`src/rtl/alu_pkg.sv`:
```
// Shared ALU definitions: opcode encodings, sequencer FSM states and opcode legality check.
package alu_pkg;

  localparam logic [5:0] OP_ADD = 6'b100000;
  localparam logic [5:0] OP_SUB = 6'b100010;
  localparam logic [5:0] OP_AND = 6'b100100;
  localparam logic [5:0] OP_OR  = 6'b100101;
  localparam logic [5:0] OP_XOR = 6'b100110;
  localparam logic [5:0] OP_SRA = 6'b000011;
  localparam logic [5:0] OP_SRL = 6'b000010;
  localparam logic [5:0] OP_NOR = 6'b100111;

  typedef enum logic [1:0] {
    ST_IDLE    = 2'd0,
    ST_COLLECT = 2'd1,
    ST_EXEC    = 2'd2,
    ST_SHOW    = 2'd3
  } state_t;

  function automatic logic is_legal_op(input logic [5:0] op);
    case (op)
      OP_ADD, OP_SUB, OP_AND, OP_OR, OP_XOR, OP_SRA, OP_SRL, OP_NOR: return 1'b1;
      default: return 1'b0;
    endcase
  endfunction

endpackage

```
`src/rtl/alu_op_sequencer_btn_cond.sv`:
```
// Button conditioner: 2-FF synchronizer, optional debounce (BTN_DEBOUNCE_EN), rising-edge pulse.
module btn_cond #(
  parameter int DEBOUNCE_CYC = 1000000
) (
  input  logic clk,
  input  logic rst_n,
  input  logic btn,
  output logic pulse
);

  logic btn_meta, btn_sync, level, level_q;

  always_ff @(posedge clk or negedge rst_n) begin
    if (!rst_n) begin
      btn_meta <= 1'b0;
      btn_sync <= 1'b0;
    end else begin
      btn_meta <= btn;
      btn_sync <= btn_meta;
    end
  end

`ifdef BTN_DEBOUNCE_EN
  localparam int CW = $clog2(DEBOUNCE_CYC + 1);
  logic [CW-1:0] cnt;

  // Down-counter reloads whenever the level drops; terminal count means stable high.
  always_ff @(posedge clk or negedge rst_n) begin
    if (!rst_n)              cnt <= CW'(DEBOUNCE_CYC);
    else if (!btn_sync)      cnt <= CW'(DEBOUNCE_CYC);
    else if (cnt != '0)      cnt <= cnt - 1'b1;
  end

  assign level = btn_sync && (cnt == '0);
`else
  assign level = btn_sync;
`endif

  always_ff @(posedge clk or negedge rst_n) begin
    if (!rst_n) begin
      level_q <= 1'b0;
      pulse   <= 1'b0;
    end else begin
      level_q <= level;
      pulse   <= level & ~level_q;
    end
  end

endmodule

```
`src/rtl/alu_op_sequencer.sv`:
```
// Loads A, B and opcode from switches on button presses, runs one ALU evaluation, shows result.
// Optional button debounce is enabled by defining BTN_DEBOUNCE_EN.
//
// state   | meaning
// IDLE    | nothing loaded, mask 000
// COLLECT | gathering fields, mask partially set
// EXEC    | one cycle, operands stable, result captured at end
// SHOW    | o_valid high, o_leds holds result
module alu_op_sequencer
  import alu_pkg::*;
#(
  parameter int NB_DATA      = 4,
  parameter int NB_OP        = 6,
  parameter int NB_SW        = 8,
  parameter int DEBOUNCE_CYC = 1000000
) (
  input  logic               clk,
  input  logic               i_rst_n,
  input  logic [NB_SW-1:0]   i_sw,
  input  logic               i_btn_a,
  input  logic               i_btn_b,
  input  logic               i_btn_op,
  output logic [NB_DATA-1:0] o_datoA,
  output logic [NB_DATA-1:0] o_datoB,
  output logic [NB_OP-1:0]   o_operation,
  input  logic [NB_DATA-1:0] i_alu_result,
  output logic [NB_DATA-1:0] o_leds,
  output logic               o_valid,
  output logic               o_err
);

  localparam int NB_SYNC = (NB_DATA > NB_OP) ? NB_DATA : NB_OP;

  logic rst_meta, rst_n;
  logic [NB_SYNC-1:0] sw_meta, sw_sync;
  logic pa, pb, pop;

  state_t state_q, state_d;
  logic [2:0] mask_q, mask_d;
  logic [NB_DATA-1:0] a_q, a_d, b_q, b_d, leds_q, leds_d;
  logic [NB_OP-1:0] op_q, op_d;
  logic valid_q, valid_d, err_q, err_d;
  logic op_ok, take_a, take_b, take_op, bad_op;
  logic [2:0] sel;

  // Reset asserts asynchronously, releases synchronously.
  always_ff @(posedge clk or negedge i_rst_n) begin
    if (!i_rst_n) begin
      rst_meta <= 1'b0;
      rst_n    <= 1'b0;
    end else begin
      rst_meta <= 1'b1;
      rst_n    <= rst_meta;
    end
  end

  always_ff @(posedge clk or negedge rst_n) begin
    if (!rst_n) begin
      sw_meta <= '0;
      sw_sync <= '0;
    end else begin
      sw_meta <= i_sw[NB_SYNC-1:0];
      sw_sync <= sw_meta;
    end
  end

  btn_cond #(.DEBOUNCE_CYC(DEBOUNCE_CYC)) u_btn_a  (.clk(clk), .rst_n(rst_n), .btn(i_btn_a),  .pulse(pa));
  btn_cond #(.DEBOUNCE_CYC(DEBOUNCE_CYC)) u_btn_b  (.clk(clk), .rst_n(rst_n), .btn(i_btn_b),  .pulse(pb));
  btn_cond #(.DEBOUNCE_CYC(DEBOUNCE_CYC)) u_btn_op (.clk(clk), .rst_n(rst_n), .btn(i_btn_op), .pulse(pop));

  always_ff @(posedge clk or negedge rst_n) begin
    if (!rst_n) begin
      state_q <= ST_IDLE;
      mask_q  <= 3'b000;
      a_q     <= '0;
      b_q     <= '0;
      op_q    <= '0;
      leds_q  <= '0;
      valid_q <= 1'b0;
      err_q   <= 1'b0;
    end else begin
      state_q <= state_d;
      mask_q  <= mask_d;
      a_q     <= a_d;
      b_q     <= b_d;
      op_q    <= op_d;
      leds_q  <= leds_d;
      valid_q <= valid_d;
      err_q   <= err_d;
    end
  end

  // Priority A > B > OP; lower-priority pulses in the same cycle are dropped.
  always_comb begin
    op_ok   = is_legal_op(6'(sw_sync[NB_OP-1:0]));
    take_a  = pa;
    take_b  = pb & ~pa;
    take_op = pop & ~pa & ~pb & op_ok;
    bad_op  = pop & ~pa & ~pb & ~op_ok;
    sel     = {take_op, take_b, take_a};
  end

  always_comb begin
    state_d = state_q;
    mask_d  = mask_q;
    a_d     = a_q;
    b_d     = b_q;
    op_d    = op_q;
    leds_d  = leds_q;
    valid_d = valid_q;
    err_d   = 1'b0;
    case (state_q)
      ST_IDLE, ST_COLLECT, ST_SHOW: begin
        if (bad_op) begin
          err_d = 1'b1;
        end else if (sel != 3'b000) begin
          // A press after a shown result starts a fresh collection.
          mask_d  = ((state_q == ST_SHOW) ? 3'b000 : mask_q) | sel;
          valid_d = 1'b0;
          if (take_a)  a_d  = sw_sync[NB_DATA-1:0];
          if (take_b)  b_d  = sw_sync[NB_DATA-1:0];
          if (take_op) op_d = sw_sync[NB_OP-1:0];
          state_d = (mask_d == 3'b111) ? ST_EXEC : ST_COLLECT;
        end
      end
      ST_EXEC: begin
        leds_d  = i_alu_result;
        valid_d = 1'b1;
        state_d = ST_SHOW;
      end
      default: state_d = ST_IDLE;
    endcase
  end

  assign o_datoA     = a_q;
  assign o_datoB     = b_q;
  assign o_operation = op_q;
  assign o_leds      = leds_q;
  assign o_valid     = valid_q;
  assign o_err       = err_q;

endmodule
```
`config.mk`:
```
export PLATFORM = ihp-sg13g2
export DESIGN_NAME = alu_op_sequencer
export DESIGN_NICKNAME = d
export VERILOG_FILES = /design/src/rtl/alu_pkg.sv /design/src/rtl/alu_op_sequencer_btn_cond.sv /design/src/rtl/alu_op_sequencer.sv
export SDC_FILE = /design/constraint.sdc
export NUM_CORES = 1
export LEC_CHECK = 0
export BUFFER_PORTS_ARGS = -buffer_cell sg13g2_buf_4
export CORE_UTILIZATION = 53
export CTS_CLUSTER_SIZE = 8
export DETAILED_ROUTE_END_ITERATION = 7
export PLACE_DENSITY = 0.85
export SYNTH_ARGS = -nofsm -noshare
export SYNTH_HDL_FRONTEND = slang
export SYNTH_SLANG_ARGS = --single-unit
export TNS_END_PERCENT = 1
```
`constraint.sdc`:
```
create_clock -name clk -period 1.5 [get_ports clk]
set_input_delay 0.075 -clock clk [delete_from_list [all_inputs] [get_ports clk]]
set_output_delay 0.075 -clock clk [all_outputs]
set_load 0.01 [all_outputs]
```
### Yosys cells after proc, flatten, opt, wreduce, memory -nomap -nowiden

Index checks and enable logic that the tools add are counted.

* register bits after elaboration: 51
* output and inout port bits: 20
* word-level logic and storage cells: 74

* equal/unequal tests: 14
* multiplexer cells: 11
* bitwise gates (word level): 16
* reductions and logical operators: 9

Operators by type and width (number)
* 6-bit equality test, second input constant: 6
* 6-bit by 2-bit equality test with 1-bit output, second input constant: 2
* 4-bit AND reduction: 3
* 1-bit bitwise AND: 8
* 8-bit OR reduction: 1
* 1-bit NOT: 7
* 2-bit 2-to-1 mux: 3
* 1-bit 2-to-1 mux: 5
* 2-bit equality test, second input constant: 2
* 2-bit inequality test, second input constant: 2
* 2-bit case mux with 2 select lines: 1
* 3-bit equality test, second input constant: 1
* 3-bit 2-to-1 mux: 1
* 3-bit OR: 1
* 3-bit AND reduction: 1
* 3-bit nonzero test: 1
* 3-bit OR reduction: 1
* 2-bit by 1-bit equality test with 1-bit output, second input constant: 1
* 2-bit logical NOT: 1
* 1-bit case mux with 2 select lines: 1
* 2-bit AND reduction: 1

### Depth between registers and ports, before layout

Gate-level depths: netlist (run 1).

* word-level depth: 10
* depth in mapped cells: 5

### By module

A second synthesis (run 1) with hierarchy kept.

* cell total of the unflattened synthesis: 117
* area total of the unflattened synthesis: 3265.8 sq um

By module, submodules not included
* alu_op_sequencer: instances 1, cells each 102, area an instance 2639.8 sq um, sequential area each 1910.6 sq um
* btn_cond: instances 3, cells each 5, area an instance 208.7 sq um, sequential area each 196.0 sq um

### Least setup slack after synthesis (run 1)

OpenSTA, ideal clock, no wires.

* path type: register -> register
* start point: register state_q[0]
* end point: register op_q[2], in the netlist o_operation[2]
* setup time: 0.122 ns
* arrival time: 0.875 ns
* required time: 1.378 ns
* path slack: 0.503 ns
* cell stages (with the launch flop): 6
* buffers on the path: 0
* period minus slack after synthesis: 0.997 ns
* cells stage by stage: dfrbpq_1 > inv_4 > nand2_2 > nand3_1 > nor4_2 > mux2_1

* cells in the longest elaborated chain, start to end: 3
* elaborated cells on any way between the ends: 5

Ends and longest elaborated chain
* from (decl): line alu_op_sequencer.sv:38 `state_t state_q, state_d;`
* from (signal assigned): line alu_op_sequencer.sv:82 `state_q <= state_d;`
* 2-bit equality test (tied with other cells): line alu_op_sequencer.sv:112 `case (state_q)`
* 3-bit OR reduction (*): line alu_op_sequencer.sv:112
* 4-bit AND reduction (no line) (*)
* to (signal assigned): line alu_op_sequencer.sv:86 `op_q <= op_d;`
* to (decl): line alu_op_sequencer.sv:41 `logic [NB_OP-1:0] op_q, op_d;`

Every way passes the cells marked *; elsewhere a longest branch is shown, timed or not.
A chain may end at the register's enable or synchronous reset.

### Final worst setup path (run 1)

* start point: register sw_sync[2]
* end point: register op_q[1], in the netlist o_operation[1]

* cells in the longest elaborated chain, start to end: 7
* elaborated cells on any way between the ends: 16

Ends and longest elaborated chain
* from (decl): line alu_op_sequencer.sv:35 `logic [NB_SYNC-1:0] sw_meta, sw_sync;`
* from (signal assigned): line alu_op_sequencer.sv:63 `sw_sync <= sw_meta;`
* 6-bit equality test or 6-bit by 2-bit equality test with 1-bit output (tied branches): line alu_pkg.sv:21 `case (op)`
* 8-bit OR reduction (*): line alu_pkg.sv:21
* 1-bit 2-to-1 mux (*): line alu_pkg.sv:21
* branches (longest 3 deep; another with 3-bit nonzero test)
* 4-bit AND reduction (no line) (*)

Mark *: on every way between the ends.

==> impl_metrics.json, run 1 <==
{
  "antennaDiodeCount": 0,
  "post-route-util_pct": 70.3,
  "antenna_left": 0,
  "areaGrowthSynthToFinish_pct": 27.0,
  "cts_buffers": 9,
  "worst_slew_pin_slew_ps": 354,
  "synthCells": 117,
  "setup_violations": 0,
  "synth_top_cell_area_share_pct": 76.8,
  "cts_setup_buffers": 0,
  "critPathLaunch": "sw_sync[2]",
  "htree_levels": 3,
  "fin_skew_ps": 4.16,
  "startpoint_type": "flip-flop",
  "hpwl_mm": 3.53,
  "ys_seq_area_share_pct": 76.8,
  "min_path_cells": 2,
  "max-clock-path-buffers": 2,
  "power_leakage_nw": 143,
  "rsz0062_at_grt": "no",
  "status": "complete, no violations",
  "grt_pass1_wl_mm": 7.79,
  "post-route-min-period_ps": 1200,
  "drt_wl_total_mm": 4.71,
  "initial_utilization_pct": 55.4,
  "fmax_mhz": 836,
  "irDropWorstVdd_uv": 5550,
  "wl_per_cell_um": 25.6,
  "fin_hold_ws_ps": 46.9,
  "fp.dieH_um": 113,
  "die_x_um": 113,
  "cts_num_sinks": 51,
  "crit_fanout": 6,
  "hold_class": "in2reg",
  "hold_viol": 0,
  "synth.area.top_cells": "dfrbpq_1 (77%), mux2_1 (9.5%), nor2b_1 (2.2%)",
  "cpMaxStageDelayCell": "nor4_2",
  "nets": 198,
  "grt_overflow": 0,
  "maxCapViolCount": 0,
  "synth.avg_cell_area_um2": 27.8,
  "num_rows": 20,
  "synth_cell_types": 20,
  "yosys_warnings": 1,
  "clk_latency_ps": 220,
  "synth-seq-cells": 51,
  "cts_resized": 0,
  "fillers": 246,
  "grt_max_degree": 9,
  "cp-endpoint": "o_operation[1]",
  "wl_metal4_um": 49,
  "cts_hold_buffers": 9,
  "yosys.area.top_type": "dfrbpq_1",
  "wl_metal2_mm": 2.88,
  "dr.pass1.iters": 4,
  "cts_root_buf": "buf_4",
  "timing.rr.start": "sw_sync[2]",
  "slew_violations": 0,
  "synthesis.area_mm2": 0.00326,
  "clk_pin_slew_ps": 50,
  "via_count": 1030,
  "drt_iter0_markers": 37,
  "crit_path_max_incr_delay_ps": 350,
  "finalSetupTns_ps": 0,
  "crit_required_ps": 1600,
  "synth_nets": 134,
  "relSlewSlack_pct": 85.9,
  "p_per_area_mw_per_mm2": 751,
  "r2r_cells": 4,
  "synthFlopType": "dfrbpq_1",
  "tapCellCount": 0,
  "grt_use_total_pct": 5.69,
  "cts_tree": "built",
  "fin_crit_sh_pct": 79.7,
  "core_mm2": 0.00588,
  "routabilityCongestion": 0.473,
  "crit_path_cell_trace": "nand2b_1, a22oi_1, nor4_2, mux2_1",
  "dr_wl_metal3_mm": 1.77,
  "end_kind": "flip-flop",
  "drive_gt1_share_pct": 25.5,
  "drc": 0,
  "io_pins": 37,
  "cp_data_arrival_time_ps": 1300,
  "dieArea_mm2": 0.0129,
  "r2r_end": "o_operation[1]",
  "antenna_found_initial": 0,
  "reg2reg_slack_ps": 300,
  "crit_type": "reg2reg",
  "avgViaCountPerCell": 5.60,
  "grt_pass1_vias": 1149,
  "io_buffers": 34,
  "drv_fanout": 0
}
==> area by class of cell <==
class                           instances  area, um^2  area share (%)
Multi-Input combinational cell         61         722            17.5
Tie cell                                1        7.26           0.176
Clock inverter                          5        27.2           0.658
Timing Repair Buffer                   53         722            17.5
Sequential cell                        51        2500            60.4
Clock buffer                            9         131            3.16
Inverter                                4        27.2           0.658
==> cell families (layout without fill, tap and decap cells) <==
group,after synthesis,count (layout),share of synthesized area [%]
flip-flops,51,51,76.8
AND/OR/NAND/NOR,34,34,9.53
multiplexers,17,17,9.48
AO/OA/AOI/OAI,10,10,3.17
buffers and inverters,4,71,0.836
other,1,1,0.223
==> layout by cell type (no fill, tap or decap), drive strengths merged, types with 3 or more instances in the layout <==
cell,n
mux2,17
dfrbpq,51
buf,52
nor2b,8
a22oi,3
inv,9
dlygate4sd3,10
nand3,3
nand3b,3
nor2,10
a21oi,3
nand2,6
==> worst min path at each step <==
stage	endpoint	slack (ps)	start
after floorplan	sw_meta[0]	110	i_sw[0]
after global placement	sw_meta[2]	170	i_sw[2]
after detailed placement	sw_meta[4]	170	i_sw[4]
after CTS	rst_n	10	i_rst_n
after global routing	o_leds[2]	20	i_alu_result[2]
final	o_leds[3]	50	i_alu_result[3]
==> registers in the layout, summed over array words and instances (netlist names), 2 cells and up <==
signal	flops
mask_q	3
state_q	2
o_datoB	4
sw_meta	6
sw_sync	6
o_leds	4
o_operation	6
o_datoA	4
==> where the power goes <==
part / internal (mW) / switching [mW]
clock network: 0.231 / 0.266
registers: 2.08 / 0.0990
logic: 0.271 / 0.159
==> Yosys cell counts (all sizes together), types with 2 or more instances <==
cell type / n
inv: 4
a22oi: 3
a21oi: 3
nor2b: 8
nor2: 10
nand2: 6
a21o: 2
o21ai: 2
nand3: 3
mux2: 17
nand3b: 3
dfrbpq: 51
==> stage by stage <==
stage / instance area [um^2] / power, mW / setup slack (ps) / instances
6_report: 4140 / 3.11 / 304 / 184
5_1_grt: 4140 / 3.23 / 226 / 184
4_1_cts: 4120 / 3.13 / 313 / 183
3_5_place_dp: 3810 / 2.62 / 356 / 160
3_3_place_gp: 3810 / 2.59 / 407 / 160
2_1_floorplan: 3260 / 2.37 / 296 / 117
==> worst max-delay path: cells and delay by family (launching register included) <==
family / cells / cell delay (ps)
simple gates: 2 / 450
mux: 1 / 250
flops: 1 / 240
compound gates: 1 / 150
==> per-layer routing <==
metal / track usage [%] / up-vias / part of all wire (%)
Metal2: 16.0 / 440 / 61
Metal5: 0 / - / 0.043
Metal4: 0 / 2 / 1.0
Metal3: 7.80 / 18 / 38
Metal1: - / 570 / -
Power figures use the tool's default switching activity.
==> run 2: changes to the inputs <==
Settings changed: CORE_UTILIZATION 53 to 48, PLACE_DENSITY 0.85 to 0.82.
Clock period 1.5 ns to 1 ns, I/O delays scaled along.
==> run 2 against run 1 <==
  * Flip-flop and latch count stayed put
  * Cell count rose by 9.2%
  * Count of clock-buffer cells in the layout is 2 higher
  * Cell area rose by 4.5%
  * Fmax up 20%
  * Total power increased by 53%
  * Critical path depth stayed put
  * Routed wire length grew 5.7%
  * First-iteration DRC count rose by 95%
  * Clock skew up 3.9 ps
  * Die area up 7.1%
  * Sequential power is 49% higher
  * Largest power group unchanged
==> impl_metrics.json, run 2 (synthesis gave the netlist of run 1 again) <==
{
  "fin_skew_ps": 8.05,
  "hold_class": "reg2reg",
  "regArea_mm2": 0.00251,
  "crit_type": "reg2reg",
  "antenna_found_initial": 0,
  "die_x_um": 117,
  "grt_use_total_pct": 5.43,
  "grt_overflow": 0,
  "crit_required_ps": 1120,
  "drt_iter0_markers": 72,
  "max-clock-path-buffers": 2,
  "areaGrowthSynthToFinish_pct": 32.7,
  "fmax_mhz": 1000,
  "cp_data_arrival_time_ps": 1120,
  "io_pins": 37,
  "rsz0062_at_grt": "yes",
  "startpoint_type": "flip-flop",
  "initial_utilization_pct": 50.0,
  "antennaDiodeCount": 0,
  "setup_violations": 0,
  "io_buffers": 34,
  "hold_viol": 0,
  "final_common_cell": "dfrbpq_1",
  "dr.pass1.iters": 4,
  "grt_pass1_wl_mm": 7.84,
  "irDropWorstVdd_uv": 12700,
  "crit_fanout": 5,
  "clk_latency_ps": 240,
  "cts_buffers": 9,
  "slew_violations": 0,
  "num_rows": 21,
  "grt_util_metal3_pct": 7.33,
  "grt_max_degree": 9,
  "metal2_usage_pct": 15.5,
  "antenna_left": 0,
  "cts_setup_buffers": 0,
  "grt_pass1_vias": 1121,
  "drc": 0,
  "fin_crit_sh_pct": 99.9,
  "post-route-util_pct": 66.3,
  "fp.dieH_um": 117,
  "routabilityCongestion": 0.509,
  "drive_gt1_share_pct": 29.4,
  "post_dp_cell_area_mm2": 0.00390,
  "cts_tree": "built",
  "end_kind": "flip-flop",
  "nets": 213,
  "status": "complete, no violations",
  "htree_levels": 3,
  "worst_slew_pin_slew_ps": 281,
  "drt_wl_total_mm": 4.98,
  "hpwl_mm": 3.67,
  "multiInputGateArea_um2": 729,
  "p_per_area_mw_per_mm2": 1100,
  "core_mm2": 0.00652,
  "avgViaCountPerCell": 5.41,
  "design_area_mm2": 0.00432,
  "cts_root_buf": "buf_4",
  "drv_fanout": 0,
  "grt-busiest-layer": "Metal2",
  "grt_use_metal4_pct": 0,
  "mostFrequentLayoutCells": "dfrbpq_1 (47), buf_4 (43), mux2_1 (17)",
  "fillers": 286,
  "cts_num_sinks": 51,
  "clk_pin_slew_ps": 50,
  "maxCapViolCount": 0,
  "via_count": 1088,
  "dieArea_mm2": 0.0138,
  "relSlewSlack_pct": 88.8,
  "finalSetupTns_ps": 0,
  "post-route-min-period_ps": 999,
  "tapCellCount": 0,
  "wl_per_cell_um": 24.8,
  "power_leakage_nw": 173
}
==> run 2: path summary, 6_finish.rpt <==
| kind | start | end | slack [ps] | cells after the start |
|---|---|---|---|---|
| worst max-delay path | sw_sync[2] | o_operation[2] | 1 | 4 |
| worst max register to register | sw_sync[2] | o_operation[2] | 1 | 4 |
| max in group asynchronous | rst_n | u_btn_op.level_q | 290 | 2 |
| min in group asynchronous | rst_n | sw_meta[1] | 340 | 0 |
| worst min register to register | sw_meta[3] | sw_sync[3] | 190 | 0 |
| worst min-delay path | sw_meta[3] | sw_sync[3] | 190 | 0 |
==> run 2: repair_timing <==
| action | 4_1_cts | 5_1_grt |
|---|---|---|
| hold buffers | 10 | 4 |
| resized for setup | 1 | 5 |
| setup endpoints to repair | 6 | 19 |
| pin swaps | 0 | 1 |
| hold endpoints to repair | 11 | 4 |
==> run 2: cell type report <==
cell class                 instances  share of cell area, %
sequential                        51                   58.0
timing repair buffer              68                   20.3
multi-input combinational         61                   16.9
clock buffer                      11                   3.36
clock inverter                     5                  0.630
inverter                           4                  0.630
tie                                1                  0.168
==> run 2: worst max-delay path, cell delays in order, from the launching register on <==
cell and delay (ps):
dfrbpq_2 190, nand2b_1 70, a22oi_1 130, nor4_2 280, mux2_1 220
==> run 2: routing by layer <==
metal	routed length (um)	up-vias
Metal2	3040	464
Metal3	1840	23
Metal1	-	601
Metal4	99	0
Metal5	0	-
==> run 2: per-stage QoR <==
stage               hold WS (ps)  std cells  total power, mW  worst slack [ps]
floorplan                   82.2        117             3.56              2.69
global placement             142        171             3.90              22.3
detailed placement           142        171             3.95             -29.5
CTS                         5.15        197             4.76             -37.8
global route                 200        201             4.94             -58.4
finish                       191        201             4.75              1.24
==> run 2: power breakdown <==
| group | internal [mW] | total [mW] | switching (mW) |
|---|---|---|---|
| clock | 0.368 | 0.795 | 0.427 |
| combinational | 0.430 | 0.706 | 0.276 |
| sequential | 3.13 | 3.25 | 0.125 |
| total | 3.92 | 4.75 | 0.828 |
==> run 3: changes to the inputs <==
Settings changed: CORE_MARGIN set to 24.
==> run 3 against run 2 <==
  * Count of clock-buffer cells in the layout unchanged
  * Highest routed layer unchanged
  * Utilization up 0.45 points
  * Routed wire length up 5.6%
  * Sequential power about the same
  * Cell count up 1.5%
  * Global-route usage down 1.0 points
==> impl_metrics.json, run 3 (synthesis gave the netlist of run 1 again) <==
{
  "fin_hold_ws_ps": 193,
  "clk_pin_slew_ps": 50,
  "via_count": 1140,
  "cts_buffers": 9,
  "wl_per_cell_um": 25.7,
  "r2r_end": "o_operation[2]",
  "fin_crit_sh_pct": 97.4,
  "num_rows": 21,
  "crit_type": "reg2reg",
  "grt_pass1_vias": 1150,
  "io_pins": 37,
  "slew_violations": 0,
  "wl_metal4_um": 155,
  "cts_root_buf": "buf_4",
  "crit_path_max_incr_delay_ps": 190,
  "nets": 216,
  "grt_overflow": 0,
  "antenna_found_initial": 0,
  "max-clock-path-buffers": 2,
  "drc": 0,
  "reg2reg_slack_ps": 30,
  "areaGrowthSynthToFinish_pct": 33.6,
  "htree_levels": 3,
  "power_leakage_nw": 172,
  "crit_path_cell_trace": "nand2b_1, a22oi_1, nor4_2, buf_4, mux2_1",
  "crit_fanout": 6,
  "whs_endpoint": "sw_sync[3]",
  "drt_iter0_markers": 96,
  "antennaDiodeCount": 0,
  "crit_required_ps": 1120,
  "irDropWorstVdd_uv": 8770,
  "grt_max_degree": 9,
  "hpwl_mm": 3.98,
  "worst_slew_pin_slew_ps": 217,
  "cts_tree": "built",
  "startpoint_type": "flip-flop",
  "crit_buf_inv": 1,
  "wl_metal2_mm": 3.01,
  "hold_class": "reg2reg",
  "setup_violations": 0,
  "min-delay-start": "sw_meta[3]",
  "dieArea_mm2": 0.0170,
  "drv_fanout": 0,
  "rsz0062_at_grt": "yes",
  "cts_num_sinks": 51,
  "cpMaxStageDelayCell": "dfrbpq_1",
  "dr.pass1.iters": 4,
  "antenna_left": 0,
  "avgViaCountPerCell": 5.59,
  "mostFrequentLayoutCells": "dfrbpq_1 (49), buf_4 (44), buf_1 (22)",
  "die_x_um": 130,
  "final_common_cell": "dfrbpq_1",
  "min_path_cells": 0,
  "end_kind": "flip-flop",
  "post-route-min-period_ps": 974,
  "relSlewSlack_pct": 91.3,
  "post_dp_cell_area_mm2": 0.00391,
  "tapCellCount": 0,
  "drive_gt1_share_pct": 26.0,
  "maxCapViolCount": 0,
  "hold_viol": 0,
  "design_area_mm2": 0.00435,
  "fmax_mhz": 1030,
  "dr_wl_metal3_mm": 2.09,
  "fp.dieH_um": 130,
  "core_mm2": 0.00652,
  "clk_latency_ps": 240,
  "fin_skew_ps": 11.6,
  "r2r_cells": 5,
  "drt_wl_total_mm": 5.25,
  "cp_data_arrival_time_ps": 1090,
  "initial_utilization_pct": 50.0,
  "io_buffers": 34,
  "routabilityCongestion": 0.539,
  "status": "complete, no violations",
  "grt_pass1_wl_mm": 7.97,
  "grt_use_total_pct": 4.39,
  "timing.rr.start": "sw_sync[2]",
  "cpLargestDelayFamily": "simple AND/OR/NAND/NOR gates",
  "p_per_area_mw_per_mm2": 1090
}
run 3: cell types whose count changed in the layout (fill, tap and decap cells not counted), sizes merged:
cell,previous run,this run
buf,65,68
run 3: through the flow:
step | total power, mW | setup TNS [ps] | worst slack (ps) | utilization [%] | std cells
global placement | 3.91 | 0 | 36.3 | 60.0 | 170
global route | 4.95 | -18.6 | -11.5 | 66.8 | 204
floorplan | 3.56 | 0 | 2.69 | - | 117
finish | 4.76 | 0 | 26.3 | 66.8 | 204
detailed placement | 3.96 | -14.8 | -14.8 | 60.0 | 170
CTS | 4.77 | 0 | 0.693 | 65.2 | 196
run 3: how the worst max path moves through the flow:
stage | depth (start not counted) | slack, ps | start | end
detailed placement | 5 | -10 | sw_sync[2] | state_q[0]
floorplan | 5 | 3 | state_q[0] | o_operation[2]
finish | 5 | 30 | sw_sync[2] | o_operation[2]
global placement | 5 | 40 | sw_sync[2] | state_q[0]
CTS | 6 | 0.7 | state_q[0] | o_operation[2]
global route | 5 | -10 | sw_sync[2] | o_operation[2]
run 3: repair_timing:
item / CTS / global route
endpoints found under the hold margin: 11 / 4
hold buffers: 10 / 4
setup endpoints to repair: 1 / 7
setup buffers: 0 / 4
resized for setup: 1 / 2
pin swaps: 0 / 3
run 3: final cells by class:
cell class	count	area, um^2
timing repair buffer	71	914
inverter	4	27.2
multi-input combinational	61	726
tie	1	7.26
clock inverter	5	27.2
fill	281	2170
sequential	51	2500
clock buffer	11	145
run 3: worst reg2reg max path, stage delays in order (launching register included):
cell      delay, ps
dfrbpq_1        190
nand2b_1         70
a22oi_1         130
nor4_2          150
buf_4           150
mux2_1          170
run 3: metal layers:
layer | share of wire (%) | track usage (%) | vias to the layer above
Metal1 | - | - | 606
Metal2 | 57 | 11.7 | 512
Metal3 | 40 | 6.47 | 22
Metal4 | 3.0 | 0 | 0
Metal5 | 0 | 0 | -
run 3: report_power, final:
| part | internal [mW] | switching, mW |
|---|---|---|
| Sequential | 3.12 | 0.130 |
| Clock | 0.369 | 0.431 |
| Combinational | 0.431 | 0.272 |
| Total | 3.92 | 0.833 |
